===== src/rtl/stream_packer_32to128_if.sv =====
// CSR, input stream and output stream signals of the 32->128 packer.
// The slave modport is the packer's view; master is the surrounding system.
interface stream_packer_32to128_if;
  logic         avs_write;
  logic [31:0]  avs_writedata;
  logic         avs_read;
  logic [1:0]   avs_address;
  logic [31:0]  avs_readdata;
  logic         avs_readdatavalid;
  logic         asi_valid;
  logic [31:0]  asi_data;
  logic         asi_endofpacket;
  logic         asi_ready;
  logic         aso_valid;
  logic [127:0] aso_data;
  logic [1:0]   aso_empty;
  logic         aso_endofpacket;
  logic         aso_ready;

  modport slave (
    input  avs_write, avs_writedata, avs_read, avs_address,
    input  asi_valid, asi_data, asi_endofpacket, aso_ready,
    output avs_readdata, avs_readdatavalid, asi_ready,
    output aso_valid, aso_data, aso_empty, aso_endofpacket
  );

  modport master (
    output avs_write, avs_writedata, avs_read, avs_address,
    output asi_valid, asi_data, asi_endofpacket, aso_ready,
    input  avs_readdata, avs_readdatavalid, asi_ready,
    input  aso_valid, aso_data, aso_empty, aso_endofpacket
  );
endinterface


===== src/rtl/stream_packer_32to128.sv =====
// Packs four 32-bit stream words into one 128-bit beat, lane 0 first.
// Define STREAM_PACKER_STATS_EN to build the word/beat counters.
module stream_packer_32to128 #(
  parameter logic [31:0] ID_MARKER = 32'h504B_0128
) (
  input logic                     clk,
  input logic                     reset,
  stream_packer_32to128_if.slave  bus
);

  logic [127:0] acc_q, acc_d;
  logic [1:0]   fill_q, fill_d;
  logic         flush_q, flush_d;
  logic         en_q, en_d;
  logic         ov_q, ov_d;
  logic [127:0] od_q, od_d;
  logic [1:0]   oe_q, oe_d;
  logic         oeop_q, oeop_d;
  logic [31:0]  rd_q, rd_d;
  logic         rdv_q, rdv_d;

  logic         slot_free;
  logic         ready;
  logic         accept;
  logic         ctrl_wr;
  logic [127:0] merged;
  logic [31:0]  wc_rd;
  logic [31:0]  bc_rd;
  logic         unused_wdata;

  assign slot_free = !ov_q || bus.aso_ready;
  assign ready     = !reset && en_q && !flush_q && slot_free;
  assign accept    = bus.asi_valid && ready;
  assign ctrl_wr   = bus.avs_write && bus.avs_address == 2'd0;
  assign unused_wdata = ^bus.avs_writedata[31:2];

  always_comb begin
    merged = acc_q;
    merged[{fill_q, 5'b0} +: 32] = bus.asi_data;
  end

  always_comb begin
    acc_d   = acc_q;
    fill_d  = fill_q;
    flush_d = flush_q;
    en_d    = en_q;
    ov_d    = ov_q;
    od_d    = od_q;
    oe_d    = oe_q;
    oeop_d  = oeop_q;
    if (bus.aso_ready) ov_d = 1'b0;
    if (accept) begin
      if (fill_q == 2'd3 || bus.asi_endofpacket) begin
        ov_d   = 1'b1;
        od_d   = merged;
        oe_d   = 2'd3 - fill_q;
        oeop_d = bus.asi_endofpacket;
        acc_d  = '0;
        fill_d = 2'd0;
      end else begin
        acc_d  = merged;
        fill_d = fill_q + 2'd1;
      end
    end else if (flush_q && slot_free) begin
      flush_d = 1'b0;
      // 4 - fill in two bits: 1->3, 2->2, 3->1
      if (fill_q != 2'd0) begin
        ov_d   = 1'b1;
        od_d   = acc_q;
        oe_d   = 2'd0 - fill_q;
        oeop_d = 1'b0;
        acc_d  = '0;
        fill_d = 2'd0;
      end
    end
    if (ctrl_wr) begin
      en_d = bus.avs_writedata[0];
      if (bus.avs_writedata[1]) flush_d = 1'b1;
    end
  end

`ifdef STREAM_PACKER_STATS_EN
  logic [31:0] wc_q, wc_d;
  logic [31:0] bc_q, bc_d;

  always_comb begin
    wc_d = wc_q + {31'b0, accept};
    bc_d = bc_q + {31'b0, ov_q && bus.aso_ready};
    if (bus.avs_write && bus.avs_address == 2'd1) wc_d = '0;
    if (bus.avs_write && bus.avs_address == 2'd2) bc_d = '0;
  end

  always_ff @(posedge clk) begin
    if (reset) begin
      wc_q <= '0;
      bc_q <= '0;
    end else begin
      wc_q <= wc_d;
      bc_q <= bc_d;
    end
  end

  assign wc_rd = wc_q;
  assign bc_rd = bc_q;
`else
  assign wc_rd = '0;
  assign bc_rd = '0;
`endif

  always_comb begin
    rdv_d = bus.avs_read;
    rd_d  = rd_q;
    if (bus.avs_read) begin
      unique case (bus.avs_address)
        2'd0:    rd_d = {31'b0, en_q};
        2'd1:    rd_d = wc_rd;
        2'd2:    rd_d = bc_rd;
        default: rd_d = ID_MARKER;
      endcase
    end
  end

  always_ff @(posedge clk) begin
    if (reset) begin
      acc_q   <= '0;
      fill_q  <= '0;
      flush_q <= 1'b0;
      en_q    <= 1'b1;
      ov_q    <= 1'b0;
      od_q    <= '0;
      oe_q    <= '0;
      oeop_q  <= 1'b0;
      rd_q    <= '0;
      rdv_q   <= 1'b0;
    end else begin
      acc_q   <= acc_d;
      fill_q  <= fill_d;
      flush_q <= flush_d;
      en_q    <= en_d;
      ov_q    <= ov_d;
      od_q    <= od_d;
      oe_q    <= oe_d;
      oeop_q  <= oeop_d;
      rd_q    <= rd_d;
      rdv_q   <= rdv_d;
    end
  end

  assign bus.asi_ready         = ready;
  assign bus.aso_valid         = ov_q;
  assign bus.aso_data          = od_q;
  assign bus.aso_empty         = oe_q;
  assign bus.aso_endofpacket   = oeop_q;
  assign bus.avs_readdata      = rd_q;
  assign bus.avs_readdatavalid = rdv_q;

endmodule


===== src/flat_wrapper.sv =====
// flat-port wrapper written by rule: the top's interface ports become plain ports
module stream_packer_32to128_flat 
#(
  parameter logic [31:0] ID_MARKER = 32'h504B_0128
)
  (clk, reset, bus_avs_write, bus_avs_writedata, bus_avs_read, bus_avs_address, bus_asi_valid, bus_asi_data, bus_asi_endofpacket, bus_aso_ready, bus_avs_readdata, bus_avs_readdatavalid, bus_asi_ready, bus_aso_valid, bus_aso_data, bus_aso_empty, bus_aso_endofpacket);
  stream_packer_32to128_if bus_i ();
  input logic clk;
  input logic reset;
  input wire logic [$bits(bus_i.avs_write)-1:0] bus_avs_write;
  input wire logic [$bits(bus_i.avs_writedata)-1:0] bus_avs_writedata;
  input wire logic [$bits(bus_i.avs_read)-1:0] bus_avs_read;
  input wire logic [$bits(bus_i.avs_address)-1:0] bus_avs_address;
  input wire logic [$bits(bus_i.asi_valid)-1:0] bus_asi_valid;
  input wire logic [$bits(bus_i.asi_data)-1:0] bus_asi_data;
  input wire logic [$bits(bus_i.asi_endofpacket)-1:0] bus_asi_endofpacket;
  input wire logic [$bits(bus_i.aso_ready)-1:0] bus_aso_ready;
  output wire logic [$bits(bus_i.avs_readdata)-1:0] bus_avs_readdata;
  output wire logic [$bits(bus_i.avs_readdatavalid)-1:0] bus_avs_readdatavalid;
  output wire logic [$bits(bus_i.asi_ready)-1:0] bus_asi_ready;
  output wire logic [$bits(bus_i.aso_valid)-1:0] bus_aso_valid;
  output wire logic [$bits(bus_i.aso_data)-1:0] bus_aso_data;
  output wire logic [$bits(bus_i.aso_empty)-1:0] bus_aso_empty;
  output wire logic [$bits(bus_i.aso_endofpacket)-1:0] bus_aso_endofpacket;
  assign bus_i.avs_write = bus_avs_write;
  assign bus_i.avs_writedata = bus_avs_writedata;
  assign bus_i.avs_read = bus_avs_read;
  assign bus_i.avs_address = bus_avs_address;
  assign bus_i.asi_valid = bus_asi_valid;
  assign bus_i.asi_data = bus_asi_data;
  assign bus_i.asi_endofpacket = bus_asi_endofpacket;
  assign bus_i.aso_ready = bus_aso_ready;
  assign bus_avs_readdata = bus_i.avs_readdata;
  assign bus_avs_readdatavalid = bus_i.avs_readdatavalid;
  assign bus_asi_ready = bus_i.asi_ready;
  assign bus_aso_valid = bus_i.aso_valid;
  assign bus_aso_data = bus_i.aso_data;
  assign bus_aso_empty = bus_i.aso_empty;
  assign bus_aso_endofpacket = bus_i.aso_endofpacket;
  stream_packer_32to128 #(.ID_MARKER(ID_MARKER)) u_core (.clk(clk), .reset(reset), .bus(bus_i));
endmodule

===== config.mk =====
export PLATFORM = ihp-sg13g2
export DESIGN_NAME = stream_packer_32to128_flat
export DESIGN_NICKNAME = d
export VERILOG_FILES = /design/src/rtl/stream_packer_32to128_if.sv /design/src/rtl/stream_packer_32to128.sv /design/src/flat_wrapper.sv
export SDC_FILE = /design/constraint.sdc
export NUM_CORES = 1
export LEC_CHECK = 0
export ABC_CLOCK_PERIOD_IN_PS = 3900
export BUFFER_PORTS_ARGS = -buffer_cell sg13g2_buf_2
export CAP_MARGIN = 10
export CORE_MARGIN = 24
export CORE_UTILIZATION = 55
export DETAILED_ROUTE_END_ITERATION = 10
export GPL_TIMING_DRIVEN = 0
export PLACE_DENSITY_LB_ADDON = 0.1
export SLEW_MARGIN = 20
export SYNTH_ARGS = -nofsm -noshare
export SYNTH_HDL_FRONTEND = slang
export SYNTH_SLANG_ARGS = --single-unit

===== constraint.sdc =====
create_clock -name clk -period 3.9 [get_ports clk]
set_clock_uncertainty 0.15 [all_clocks]
set_input_delay 0.585 -clock clk [delete_from_list [all_inputs] [get_ports clk]]
set_output_delay 0.585 -clock clk [all_outputs]
set_load 0.1 [all_outputs]

* Word level (Yosys, flattened, before mapping)
Index checks and enable logic that the tools add are counted.
** Storage, ports and cells
- Word-level logic and storage cells :: 69
- Output and inout port bits :: 166
- Register bits after elaboration :: 297
- Input bits :: 73
** Cells by class
- Mux-type cells :: 31
- Reductions and logical operators :: 18
- Shift operators :: 2
- Equality and inequality tests :: 4
- Add/subtract/negate cells :: 4
** Operators by type and width (number)
- $mux W128 :: 8
- $bwmux W128 :: 1
- $shift A32 B9 Y128 const A :: 1
- $shiftx A32 B9 Y128 :: 1
- $pmux W31 S2 :: 1
- $mux W2 :: 8
- $mux W1 :: 13
- $neg A7 Y9 :: 1
- $logic_and A1 B1 Y1 :: 6
- $reduce_bool A2 Y1 :: 3
- $eq A2 B2 Y1 const B :: 2
- $logic_not A1 Y1 :: 3
- $reduce_and A3 Y1 :: 1
- $add A2 B1 Y2 const B :: 1
- $eq A2 B1 Y1 const B :: 1
- $logic_not A2 Y1 :: 1
- $logic_or A1 B1 Y1 :: 2
- $ne A2 B2 Y1 const B :: 1
- $reduce_and A2 Y1 :: 1
- $reduce_or A2 Y1 :: 1
- $sub A1 B2 Y2 const A :: 1
- $sub A2 B2 Y2 const A :: 1

* Longest topological paths before layout
Gate-level depths: netlist of the first run.
- Depth after elaboration :: 8
- Depth in mapped cells :: 10
- Mapped depth without buffers :: 5

* Least setup slack after synthesis of the first run
No wires, ideal clock.
- Kind :: input-to-output
- Start :: in reset
- End :: out bus_asi_ready
- Slack :: 1076 ps
- Stages on the path :: 5
- Path buffers :: 4
- Data required time :: 3165 ps
- Data arrival time :: 2089 ps
- Cell sequence :: buf_8 -> buf_1 -> buf_1 -> buf_1 -> nor3_1
** On the way
- Longest elaborated chain between the ends :: 4
** RTL lines
- from (decl) :: line flat_wrapper.sv:9 : input logic reset;
- $logic_not A1 Y1 :: line stream_packer_32to128.sv:32 : assign ready = !reset && en_q && !flush_q && slot_free;
- $logic_and A1 B1 Y1 (3 in series) :: line stream_packer_32to128.sv:32
- to (decl) :: line flat_wrapper.sv:20 : output wire logic [$bits(bus_i.asi_ready)-1:0] bus_asi_ready;
Every way passes these cells.

* Worst setup path in the final report of the first run
Same ends and word-level chain as after synthesis.

==> results.txt, run 1 <==
- Global routing consumed, on the Metal2 layer, 26.7% of the routing resources.
* Overall routed net length: 55500 microns
- After floorplanning, the core was sized to cover 0.0427 sq mm.
* Dominant combinational cell family by area after synthesis: simple AND/OR/NAND/NOR gates
* Unrepaired setup endpoints after global routing: false
- Yosys attributes the largest share of cell area to sg13g2_dfrbpq_1 54%, sg13g2_mux2_1 9.8%, sg13g2_nor2_1 7.2%.
- For the final routed database, the setup TNS stands at 0 ps.
* Global-route Metal3 utilization: 17.7%
* Fraction of post-synthesis cell area in the top cell type by area: 54.2%
- At the later pin of the worst-skew pair, clock insertion delay measures 310 ps.
* Maximum clock insertion buffer count: 3
- Post-CTS repair changed the size of 0 cells.
* Final weighted congestion of routability-driven global placement: 0.533
- The floorplan has 54 rows.
- The worst hold path terminates at u_core.acc_q[120].
- Global-route wire length before repair: 81600 microns
- The via count of the first global-routing pass was 10700.
- Post-layout min period: 2900 ps
- For this design the top-level I/O count stands at 239.
* Unique masters post-synth: 28
* DR WL/cell: 29.2 microns
* Register bit total from synthesis: 267
* Post-synthesis instance area: 0.0241 sq mm
* Hold violation count in the final report: 0
* Max-slew violation count: 0
- Max FO, Critical Path: 8
* Hold Crit Depth: 1
- Classification of the worst setup path: in -> out
- Main flop type after synthesis: sg13g2_dfrbpq_1
* Worst setup path start: reset
* Max Fclk: 345 MHz
- For the pin with the worst max-slew slack, the measured transition is 588 ps.
- Status: finished clean
- Entering global routing, the biggest net connects 9 pins.
- The area growth from synthesis to layout is 25.5%.
- Worst min-delay path category: reg -> reg
* Grt total ovfl: 0
- The worst register-to-register path ends at u_core.bus.aso_data[118].
- Once detail routing completed, the nets flagged for antenna violations numbered 0.
- Synthesized instance count: 1330
- Static leakage: 967 nW
* Count of hold-fix buffers inserted at cts: 0
- In this run the critical register-to-register path is launched from u_core.bus.aso_valid.
- STA puts the critical path data required time at 3160 ps.
- In the global route stage, overall resource usage came out at 10.9%.
* Top cell type by total area after synthesis: sg13g2_dfrbpq_1
- For this run, design rule violations remaining after detail routing come to 0.
* Via Count: 10300
- Cells fill 70.8% of the core in the end.
- Antenna violations before repair: 0
- The setup check on the worst reg-to-reg path leaves a slack of 1630 ps.
- Total iterations of the first detailed-routing run: 4
- TritonCTS built the clock tree.
- After layout, the worst path uses 74.4% of the clock period.
- Global routing consumed, on the Metal4 layer, 0.131% of the routing resources.
- Drt via density: 5.42
- Dividing total power by cell area gives a power density of 242 mW/mm^2.
- Proportion of synthesized chip area in sequential cells: 54.2%
- Largest vdd supply drop: 8.96 mV
- In the final layout, the share of cells above drive strength 1 is 20.6%.
* Critical path startpoint category: input port
- In this run the tightest slew margin relative to its limit is 76.5%.
- Count of port buffers added during placement: 152
- Number of synthesis warnings: 1
- 1st-iter DRT viols: 482
- Cell count of the worst reg-to-reg path: 12
* Buffer count from post-CTS setup fixing: 0
- By count the netlist is led by 267 x sg13g2_dfrbpq_1, 239 x sg13g2_nor2_1, 130 x sg13g2_mux2_1.
* Number of levels the H-tree was split into: 3
- Summed over all nets, the half-perimeter wirelength after detailed placement is 44000 microns.
* Final net count: 1971
- The number of max-fanout violations in the final report is 0.
* Die Area: 0.0663 sq mm
* Chip Height: 257 microns
* Number of clock sinks seen by CTS: 267
- Buffers inserted during clock tree synthesis total 43.
* Xor/xnor share of the synthesized area: 0%
- Master cell of the clock root buffer: sg13g2_buf_8
- Width of the chip: 257 microns
- By instance count, the leading cell after synthesis is sg13g2_dfrbpq_1.
- Max-cap violations in this run came to 0.
- Setup violations remaining at the end of the flow were counted as 0.
* Clock transition at the registers of the reported paths: 30 ps
- Multiplexer area fraction after synthesis: 9.78%
- Antenna diode count: 0
- For this configuration, the core starts out at a cell density of 56.5%.
* Compound-Gate Fraction of Synth Area: 4.39%
* Simple-gate portion of the synthesized area: 22.9%
- Worst hold start: u_core.acc_q[120]
- Worst EP arrival: 2170 ps
- After global routing, the most crowded layer is Metal2.
- Averaged over all synthesized cells, the footprint is 18.1 sq um.
- STA classifies the critical path endpoint as an output pin.
* Well Taps: 0
[placed cells by master, fill, tap and decap left out, drive strengths merged]
master | Yosys | final
buf | 158 | 444
dfrbpq | 267 | 267
tiehi | 1 | 267
nor2 | 263 | 263
nor3 | 133 | 133
mux2 | 130 | 130
nand2 | 102 | 102
inv | 68 | 68
o21ai | 66 | 66
nand2b | 39 | 39
a21oi | 39 | 39
and2 | 33 | 33
tielo | 1 | 22
nand3 | 7 | 7
a22oi | 6 | 6
nor4 | 5 | 5
nor2b | 4 | 4
or2 | 4 | 4
a221oi | 2 | 2
nand4 | 1 | 1
a21o | 1 | 1
[area by class of cell]
type                    instances  area, sq um
repair buffers                236         1990
clock buffers                  50         2070
flip-flops and latches        267        13100
tie cells                     289         2100
fillers                      1983        12500
inverters                      68          370
plain buffers                 158         1720
multi-input cells             835         8930
[layer usage]
metal,vias to the layer above,share of wire (%),routed length (microns)
Metal1,5331,-,-
Metal4,2,2.8,1580
Metal3,214,45,25000
Metal5,-,0.013,7
Metal2,4760,52,28900
[state kept, by name (all words and copies together) (netlist names)]
name and cells:
u_core.en_q 1, u_core.bus.avs_readdata 2, u_core.fill_q 2, u_core.bus.avs_readdatavalid 1, u_core.bus.aso_empty 2, u_core.bus.aso_valid 1, u_core.acc_q 128, u_core.bus.aso_data 128
u_core.bus.aso_endofpacket 1, u_core.flush_q 1
[cell families (layout without fill, tap and decap cells)]
| family | Yosys count | after routing |
|---|---|---|
| and+or+nand+nor | 591 | 591 |
| buffers and inverters | 226 | 512 |
| muxes | 130 | 130 |
| DFF | 267 | 267 |
| AOI/OAI and AO/OA | 114 | 114 |
| other | 2 | 289 |
[power breakdown]
| group | switching, mW | internal (mW) | total, mW |
|---|---|---|---|
| Combinational | 0.676 | 0.213 | 0.889 |
| Sequential | 0.0356 | 3.85 | 3.89 |
| Clock | 0.848 | 1.69 | 2.54 |
[critical path, stage by stage]
cell and delay (ps):
sg13g2_buf_8 70, sg13g2_buf_1 100, sg13g2_buf_1 180, sg13g2_buf_1 120
sg13g2_buf_1 160, sg13g2_buf_1 160, sg13g2_buf_1 240, sg13g2_nor3_1 270
sg13g2_buf_2 290
[how the worst max path moves through the flow]
stage,endpoint,slack (ps),depth (start not counted)
after CTS,bus_asi_ready,1040,9
after global placement,bus_asi_ready,1290,6
after global routing,bus_asi_ready,930,9
final,bus_asi_ready,1000,9
after floorplan,bus_asi_ready,1080,5
after detailed placement,bus_asi_ready,1040,9
[through the flow]
stage	std cells	total power, mW	hold WS, ps	instance area, sq um	setup WS [ps]
2_1_floorplan	1617	4.59	104	26200	1080
3_3_place_gp	1769	4.76	113	27600	1290
3_5_place_dp	1853	4.80	114	28200	1040
4_1_cts	1903	7.31	123	30300	1040
5_1_grt	1903	7.47	124	30300	933
6_report	1903	7.31	119	30300	998
Note: power is estimated with default switching activity, not from simulation.
==> run 2: changes to the inputs <==
Settings changed: ABC_AREA from default to 1, ABC_CLOCK_PERIOD_IN_PS 3900 to 2800.
Clock period 3.9 ns to 2.8 ns, I/O delays scaled along.
==> run 2 against run 1 <==
Effect of this change:
- die area up 17%
- combinational power up 41%
- register-to-register slack got worse by 1400 ps
- sequential cell count is the same
- clock power grew 41%
- routed wire length up 35%
- synthesized cell count is 66% higher
- core utilization fell by 1.6 points
- largest cell class unchanged
- highest routed layer unchanged
==> results.txt, run 2 <==
* Status: finished clean
- The number of antenna diodes in the final layout is 0.
- Site row count: 60
- Number of top-level pins: 239
* Most frequent cells in the layout: 651 x sg13g2_nand2_1, 297 x sg13g2_inv_1, 267 x sg13g2_dfrbpq_1, 267 x sg13g2_tiehi, 251 x sg13g2_o21ai_1
* Post-route total power: 10.2 mW
* Master cell of the clock root buffer: sg13g2_buf_8
* Proportion of synthesized chip area in sequential cells: 44.8%
- Unrepaired setup endpoints after global routing: false
* Worst hold slack after final layout: 134 ps
- At the worst endpoint, the arrival time is 2640 ps.
* Total global routing track utilization: 12.5%
* Top cell type by total area after synthesis: sg13g2_dfrbpq_1
* Maximum clock insertion buffer count: 3
* Final net count: 2956
- Drt via density: 5.51
* WP data required: 2820 ps
- Power Density: 281 mW/mm^2
* Count of hold-fix buffers inserted at cts: 0
- Averaged over all synthesized cells, the footprint is 13.2 sq um.
- Synthesis handed over a netlist of 2212 instances.
* Well Taps: 0
- Routability-driven placement finished with a final weighted congestion of 0.523.
- Layout cell share with drive strength beyond 1: 15.7%
- Headroom to the max-slew limit came out at 78.1%.
- Setup violations remaining at the end of the flow were counted as 0.
- Maximum number of pins on one net before global-route repair: 9
- In this run the vertical extent of the chip is 278 microns.
* Number of global-route vias before repair: 15300
- Summed over all cells, the static leakage comes to 1210 nW.
- Among all flip-flop cells after synthesis, the most frequent one is sg13g2_dfrbpq_1.
- The library cell used most frequently in the layout, excluding fill and tap cells, is sg13g2_nand2_1.
* Clock transition at the registers of the reported paths: 30 ps
- Together, buffers and inverters on the worst path number 12.
- Highest-delay cell along the critical path: sg13g2_buf_1
- The first global-routing pass estimated 111000 microns of wire.
* Starting density of the core: 55.9%
* Hold violation count in the final report: 0
- Filler Cells Inserted: 2675
- Multi-input logic area: 0.0118 sq mm
* Buffer count from post-CTS setup fixing: 0
* Grt total ovfl: 0
* Fraction of post-synthesis cell area in the top cell type by area: 44.8%
- Antenna violations before repair: 0
* Max FO, Critical Path: 8
* Largest vdd supply drop: 7.91 mV
- Slack of the critical path: 183 ps
- DRC violations left: 0
* Register bit total from synthesis: 267
* Die Area: 0.0775 sq mm
* Number of clock sinks seen by CTS: 267
- Leading cell types by total area after synthesis: sg13g2_dfrbpq_1 45%, sg13g2_nand2_1 16%, sg13g2_o21ai_1 7.8%
* Post-layout min period: 2620 ps
- Via Count: 15900
- The number of max-fanout violations in the final report is 0.
* Core area: 0.0523 sq mm
- The number of max-slew violations in the final report was 0.
- For this run, the top clock speed supported by timing is 382 MHz.
* Total iterations of the first detailed-routing run: 5
- At the pin with the least slew margin, the transition time is 550 ps.
* Width of the chip: 278 microns
* Final TNS setup: 0 ps
* Layout overhead on the synthesized area: 23.8%
* Classification of the worst setup path: in -> reg
- For this run, the number of Yosys warnings is 1.
* Half-perimeter wire length after placement: 59100 microns
- Count of port buffers added during placement: 185
- Clock network latency to the later pin of the worst-skew pair: 320 ps
- Post-detailed-route count of antenna-violating nets: 0
* Crit path top cell by count: sg13g2_buf_1
* Delay of the slowest cell on the worst path: 290 ps
* Clock tree from TritonCTS: built
- Top cell types by occurrence after synthesis: 651 x sg13g2_nand2_1, 297 x sg13g2_inv_1, 267 x sg13g2_dfrbpq_1
- The worst setup path is launched from an input port.
- Final worst-path cycle share: 93.4%
* Most common cell in the synthesized netlist: sg13g2_nand2_1
- The worst hold path belongs to the class in -> reg.
- Number of max-cap violations: 0
- Register Area: 0.0131 sq mm
- Summing every instance area after synthesis gives 0.0292 sq mm.
- At the placement stage, the worst setup path has a slack of -107 ps.
- 1st-iter DRT viols: 1133
- Counting the buffers created by CTS gives 43.
* Unique masters post-synth: 27
- After detailed routing, the average wire length per cell comes to 26.0 microns.
- Wires add up to 75000 microns.
- Final Util: 69.2%
* Number of levels the H-tree was split into: 3
- Kind of cell with the highest combined delay on the critical path: buffers and inverters
* Post-cts repair resize count: 0
* Cell breakdown of the critical path: buf_2, nand2b_1, buf_2, nand3_1, buf_4, inv_4, buf_16, buf_1, nor2b_2, buf_8, buf_1, buf_8, buf_1, buf_8, buf_1, nand2_1, a21oi_1
* Capturing element type of the critical path: register
-- run 2: cell count changes in the layout (fill, tap and decap cells not counted), sizes merged, moves of 33 or more --
cell	delta
a21oi	+93
buf	+139
nor3	-132
nand2	+551
mux2	-130
o21ai	+185
inv	+232
nand3	+128
nand2b	-36
and2	-33
-- run 2: logic make-up (layout without fill, tap and decap cells) --
family	Yosys count	in the layout	share of synthesized area [%]
AO/OA/AOI/OAI	383	383	11.9
XOR/XNOR	1	1	0.0497
buffers and inverters	494	883	14.7
flip-flops	267	267	44.8
other	2	289	0.0497
AND/OR/NAND/NOR	1065	1065	28.6
-- run 2: per-stage QoR --
stage	instances	area [sq um]
floorplan	2499	31300
global placement	2684	33000
detailed placement	2838	34100
CTS	2888	36200
global route	2888	36200
finish	2888	36200
-- run 2: area by class of cell --
class / instances / area share, %
multi-input combinational: 1449 / 32.7
timing repair buffer: 339 / 7.73
tie: 289 / 5.80
inverter: 300 / 4.57
buffer: 194 / 7.27
sequential: 267 / 36.2
clock buffer: 50 / 5.73
-- run 2: path summary, 6_finish.rpt --
check / from / endpoint / slack [ps] / cells past startpoint
worst max-delay path: bus_aso_ready / u_core.acc_q[93] / 180 / 17
worst min-delay path: bus_avs_read / u_core.bus.avs_readdata[0] / 130 / 2
worst max register to register: u_core.bus.aso_valid / u_core.acc_q[93] / 190 / 16
worst min register to register: u_core.acc_q[119] / u_core.acc_q[119] / 140 / 1
-- run 2: per-layer routing --
layer	GRT usage, %	routed length, microns
Metal4	1.21	6010
Metal3	19.0	31600
Metal2	31.4	37300
Metal5	0	153
-- run 2: worst register-to-register path: cells and delay by family, from the launching register on --
| family | cells | stage delay (ps) |
|---|---|---|
| buffers and inverters | 11 | 1730 |
| AND/OR/NAND/NOR | 4 | 310 |
| flip-flops | 1 | 180 |
| AO/OA/AOI/OAI | 1 | 90 |
-- run 2: report_power, final --
group | total (mW) | internal [mW] | switching, mW
sequential | 5.35 | 5.32 | 0.0344
clock | 3.57 | 2.35 | 1.21
combinational | 1.25 | 0.326 | 0.922
total | 10.2 | 8.00 | 2.17
==> run 3: changes to the inputs <==
--- a/config.mk
+++ b/config.mk
@@ -13,2 +13,3 @@
 export CORE_UTILIZATION = 55
+export CTS_BUF_LIST = sg13g2_buf_16
 export DETAILED_ROUTE_END_ITERATION = 10
==> constraint.sdc (replaced) <==
create_clock -name clk -period 2.8 [get_ports clk]
set_clock_uncertainty 0.15 [all_clocks]
set_input_delay 0.28 -clock clk [delete_from_list [all_inputs] [get_ports clk]]
set_output_delay 0.28 -clock clk [all_outputs]
set_load 0.1 [all_outputs]
==> run 3 against run 2 <==
Effect of this change:
- combinational power is essentially flat
- cell count did not move
- highest routed layer unchanged
- largest power group unchanged
- register-to-register slack is essentially flat
==> results.txt, run 3 (same netlist as run 2, synthesis figures left out) <==
* Post-layout min period: 2600 ps
- Timing would allow up to 385 MHz.
* Metal4 routing resource usage after global routing: 1.19%
- The later pin in the worst-skew pair is clocked with a latency of 270 ps.
- Number of global-route vias before repair: 15300
- Global-route Metal3 utilization: 19.0%
- The flow inserted 0 tap cells.
- Max-slew violation count: 0
- Max-cap violations in this run came to 0.
- Maximum number of pins on one net before global-route repair: 9
* Worst min-delay path category: in -> reg
- For the worst setup path, the data arrival time is 2590 ps.
* Post-cts repair resize count: 0
- Via Count: 15900
- Most congested layer reported by global routing: Metal2
- In this run the tool buffered the top-level ports with 185 buffer cells.
- In the routed layout, each cell is associated on average with a via count of 5.52.
- The detail route stage leaves a number of antenna-violating nets equal to 0.
- Compared with the post-synthesis result, the final layout area differs by 24.5%.
* Filler Cells Inserted: 2659
- In this run the post-CTS setup repair buffer count came out at 0.
- In the routed design, unresolved DRC markers number 0.
- In the layout the commonest cells are 651 x sg13g2_nand2_1, 297 x sg13g2_inv_1, 267 x sg13g2_dfrbpq_1, 267 x sg13g2_tiehi, 251 x sg13g2_o21ai_1.
* Most common cell after layout, fill and taps aside: sg13g2_nand2_1
- IR analysis of the VDD net gives a maximum drop of 8.96 mV.
* Worst setup path start: u_core.bus.aso_valid
- Classification of the worst setup path: reg -> reg
- Final net count: 2956
- Die Area: 0.0775 sq mm
- In this run the critical register-to-register path is launched from u_core.bus.aso_valid.
- Master cell of the clock root buffer: sg13g2_buf_16
- Broken down by cell family, the worst path's largest delay share belongs to buffers and inverters.
* Power Density: 287 mW/mm^2
* Total global routing track utilization: 12.6%
* Final setup fails: 0
- The worst register-to-register path has a setup slack of 200 ps.
* CTS buffer count: 43
- Measured along the y axis, the die boundary spans 278 microns.
* Core area: 0.0523 sq mm
- Number of clock sinks seen by CTS: 267
* Crit path to: u_core.acc_q[96]
- WP data required: 2790 ps
* Half-perimeter wire length after placement: 59100 microns
* DR WL/cell: 26.0 microns
- Final worst-path cycle share: 92.7%
- Total iterations of the first detailed-routing run: 5
* Clock tree from TritonCTS: built
- End of the worst register-to-register path: u_core.acc_q[96]
- On the final layout, the worst hold slack is 37.8 ps.
- Measured against its own limit, the worst slew margin works out to 77.6%.
- The critical path goes through nand2b_1, buf_2, nand3_1, buf_4, inv_4, buf_16, buf_1, nor2b_2, buf_8, buf_1, buf_8, buf_1, buf_8, buf_1, nand2_1, a21oi_1.
- Grt total ovfl: 0
* Layout cell share with drive strength beyond 1: 15.7%
- Global-route wire length before repair: 111000 microns
- Critical path startpoint category: register
* Worst-Margin Slew: 562 ps
* Unrepaired setup endpoints after global routing: false
- For this design the static power due to leakage is 1200 nW.
- The longest clock path from root to sink contains 3 buffers.
- Final weighted congestion of routability-driven global placement: 0.523
- 1st-iter DRT viols: 1179
- Once the floorplan was initialized, standard cells occupied 55.9% of the core.
* Worst path depth: 16
- The number of antenna violations at the first check in global routing was 0.
- Count of hold-fix buffers inserted at cts: 0
- Site row count: 60
- 239 I/O pins were placed.
- Metal2 usage: 31.5%
- After routing, the total negative slack on setup checks comes to 0 ps.
- STA classifies the critical path endpoint as a register.
- Max FO, Critical Path: 8
* Cell count of the worst reg-to-reg path: 16
- The number of hold-slack violations in the final timing report is 0.
- Clock transition at the registers of the reported paths: 30 ps
- Antenna diode count: 0
* Overall routed net length: 75200 microns
- Crit path top cell by count: sg13g2_buf_1
- Width of the chip: 278 microns
- Status: finished clean
- CP bufs+invs: 11
* Pins over their fanout limit: 0
- Number of levels the H-tree was split into: 3
* Highest-delay cell along the critical path: sg13g2_buf_1
* Delay of the slowest cell on the worst path: 290 ps
-- run 3: cell types whose count changed in the layout (fill, tap and decap cells not counted) --
| cell | delta |
|---|---|
| sg13g2_buf_16 | +9 |
| sg13g2_buf_8 | -9 |
-- run 3: where the power goes --
group | switching [mW] | internal, mW
Clock | 1.25 | 2.59
Combinational | 0.922 | 0.326
Sequential | 0.0343 | 5.32
-- run 3: final cells by class --
| type | instances | area [sq um] | area share (%) |
|---|---|---|---|
| Multi-Input combinational cell | 1449 | 11800 | 32.5 |
| Timing Repair Buffer | 339 | 2800 | 7.69 |
| Clock buffer | 50 | 2270 | 6.24 |
| Sequential cell | 267 | 13100 | 36.0 |
| Inverter | 300 | 1650 | 4.55 |
| Buffer | 194 | 2630 | 7.23 |
| Tie cell | 289 | 2100 | 5.77 |
-- run 3: metrics by stage --
stage | util [%] | instance area, sq um | power [mW] | std cells | worst slack [ps]
after floorplan | - | 31300 | 6.28 | 2499 | 1130
after CTS | 69.6 | 36400 | 10.4 | 2888 | 243
after global placement | 63.1 | 33000 | 6.56 | 2684 | 1170
after detailed placement | 65.2 | 34100 | 6.63 | 2838 | 32.7
after global routing | 69.6 | 36400 | 10.7 | 2888 | 31.2
final | 69.6 | 36400 | 10.4 | 2888 | 204
-- run 3: layer usage --
layer / share of wire (%) / up-vias / wire length [microns]
Metal3: 42 / 710 / 31600
Metal4: 8.5 / 22 / 6390
Metal1: - / 8074 / -
Metal2: 49 / 7122 / 37100
Metal5: 0.16 / - / 120
-- run 3: worst min path at each step --
stage	startpoint	end	slack [ps]	depth (start not counted)
finish	bus_avs_read	u_core.bus.avs_readdata[0]	40	2
global route	bus_avs_read	u_core.bus.avs_readdata[0]	6	2
CTS	bus_avs_read	u_core.bus.avs_readdatavalid	9	3
detailed placement	u_core.acc_q[119]	u_core.acc_q[119]	130	1
global placement	u_core.acc_q[117]	u_core.acc_q[117]	120	1
floorplan	u_core.acc_q[114]	u_core.acc_q[114]	110	1
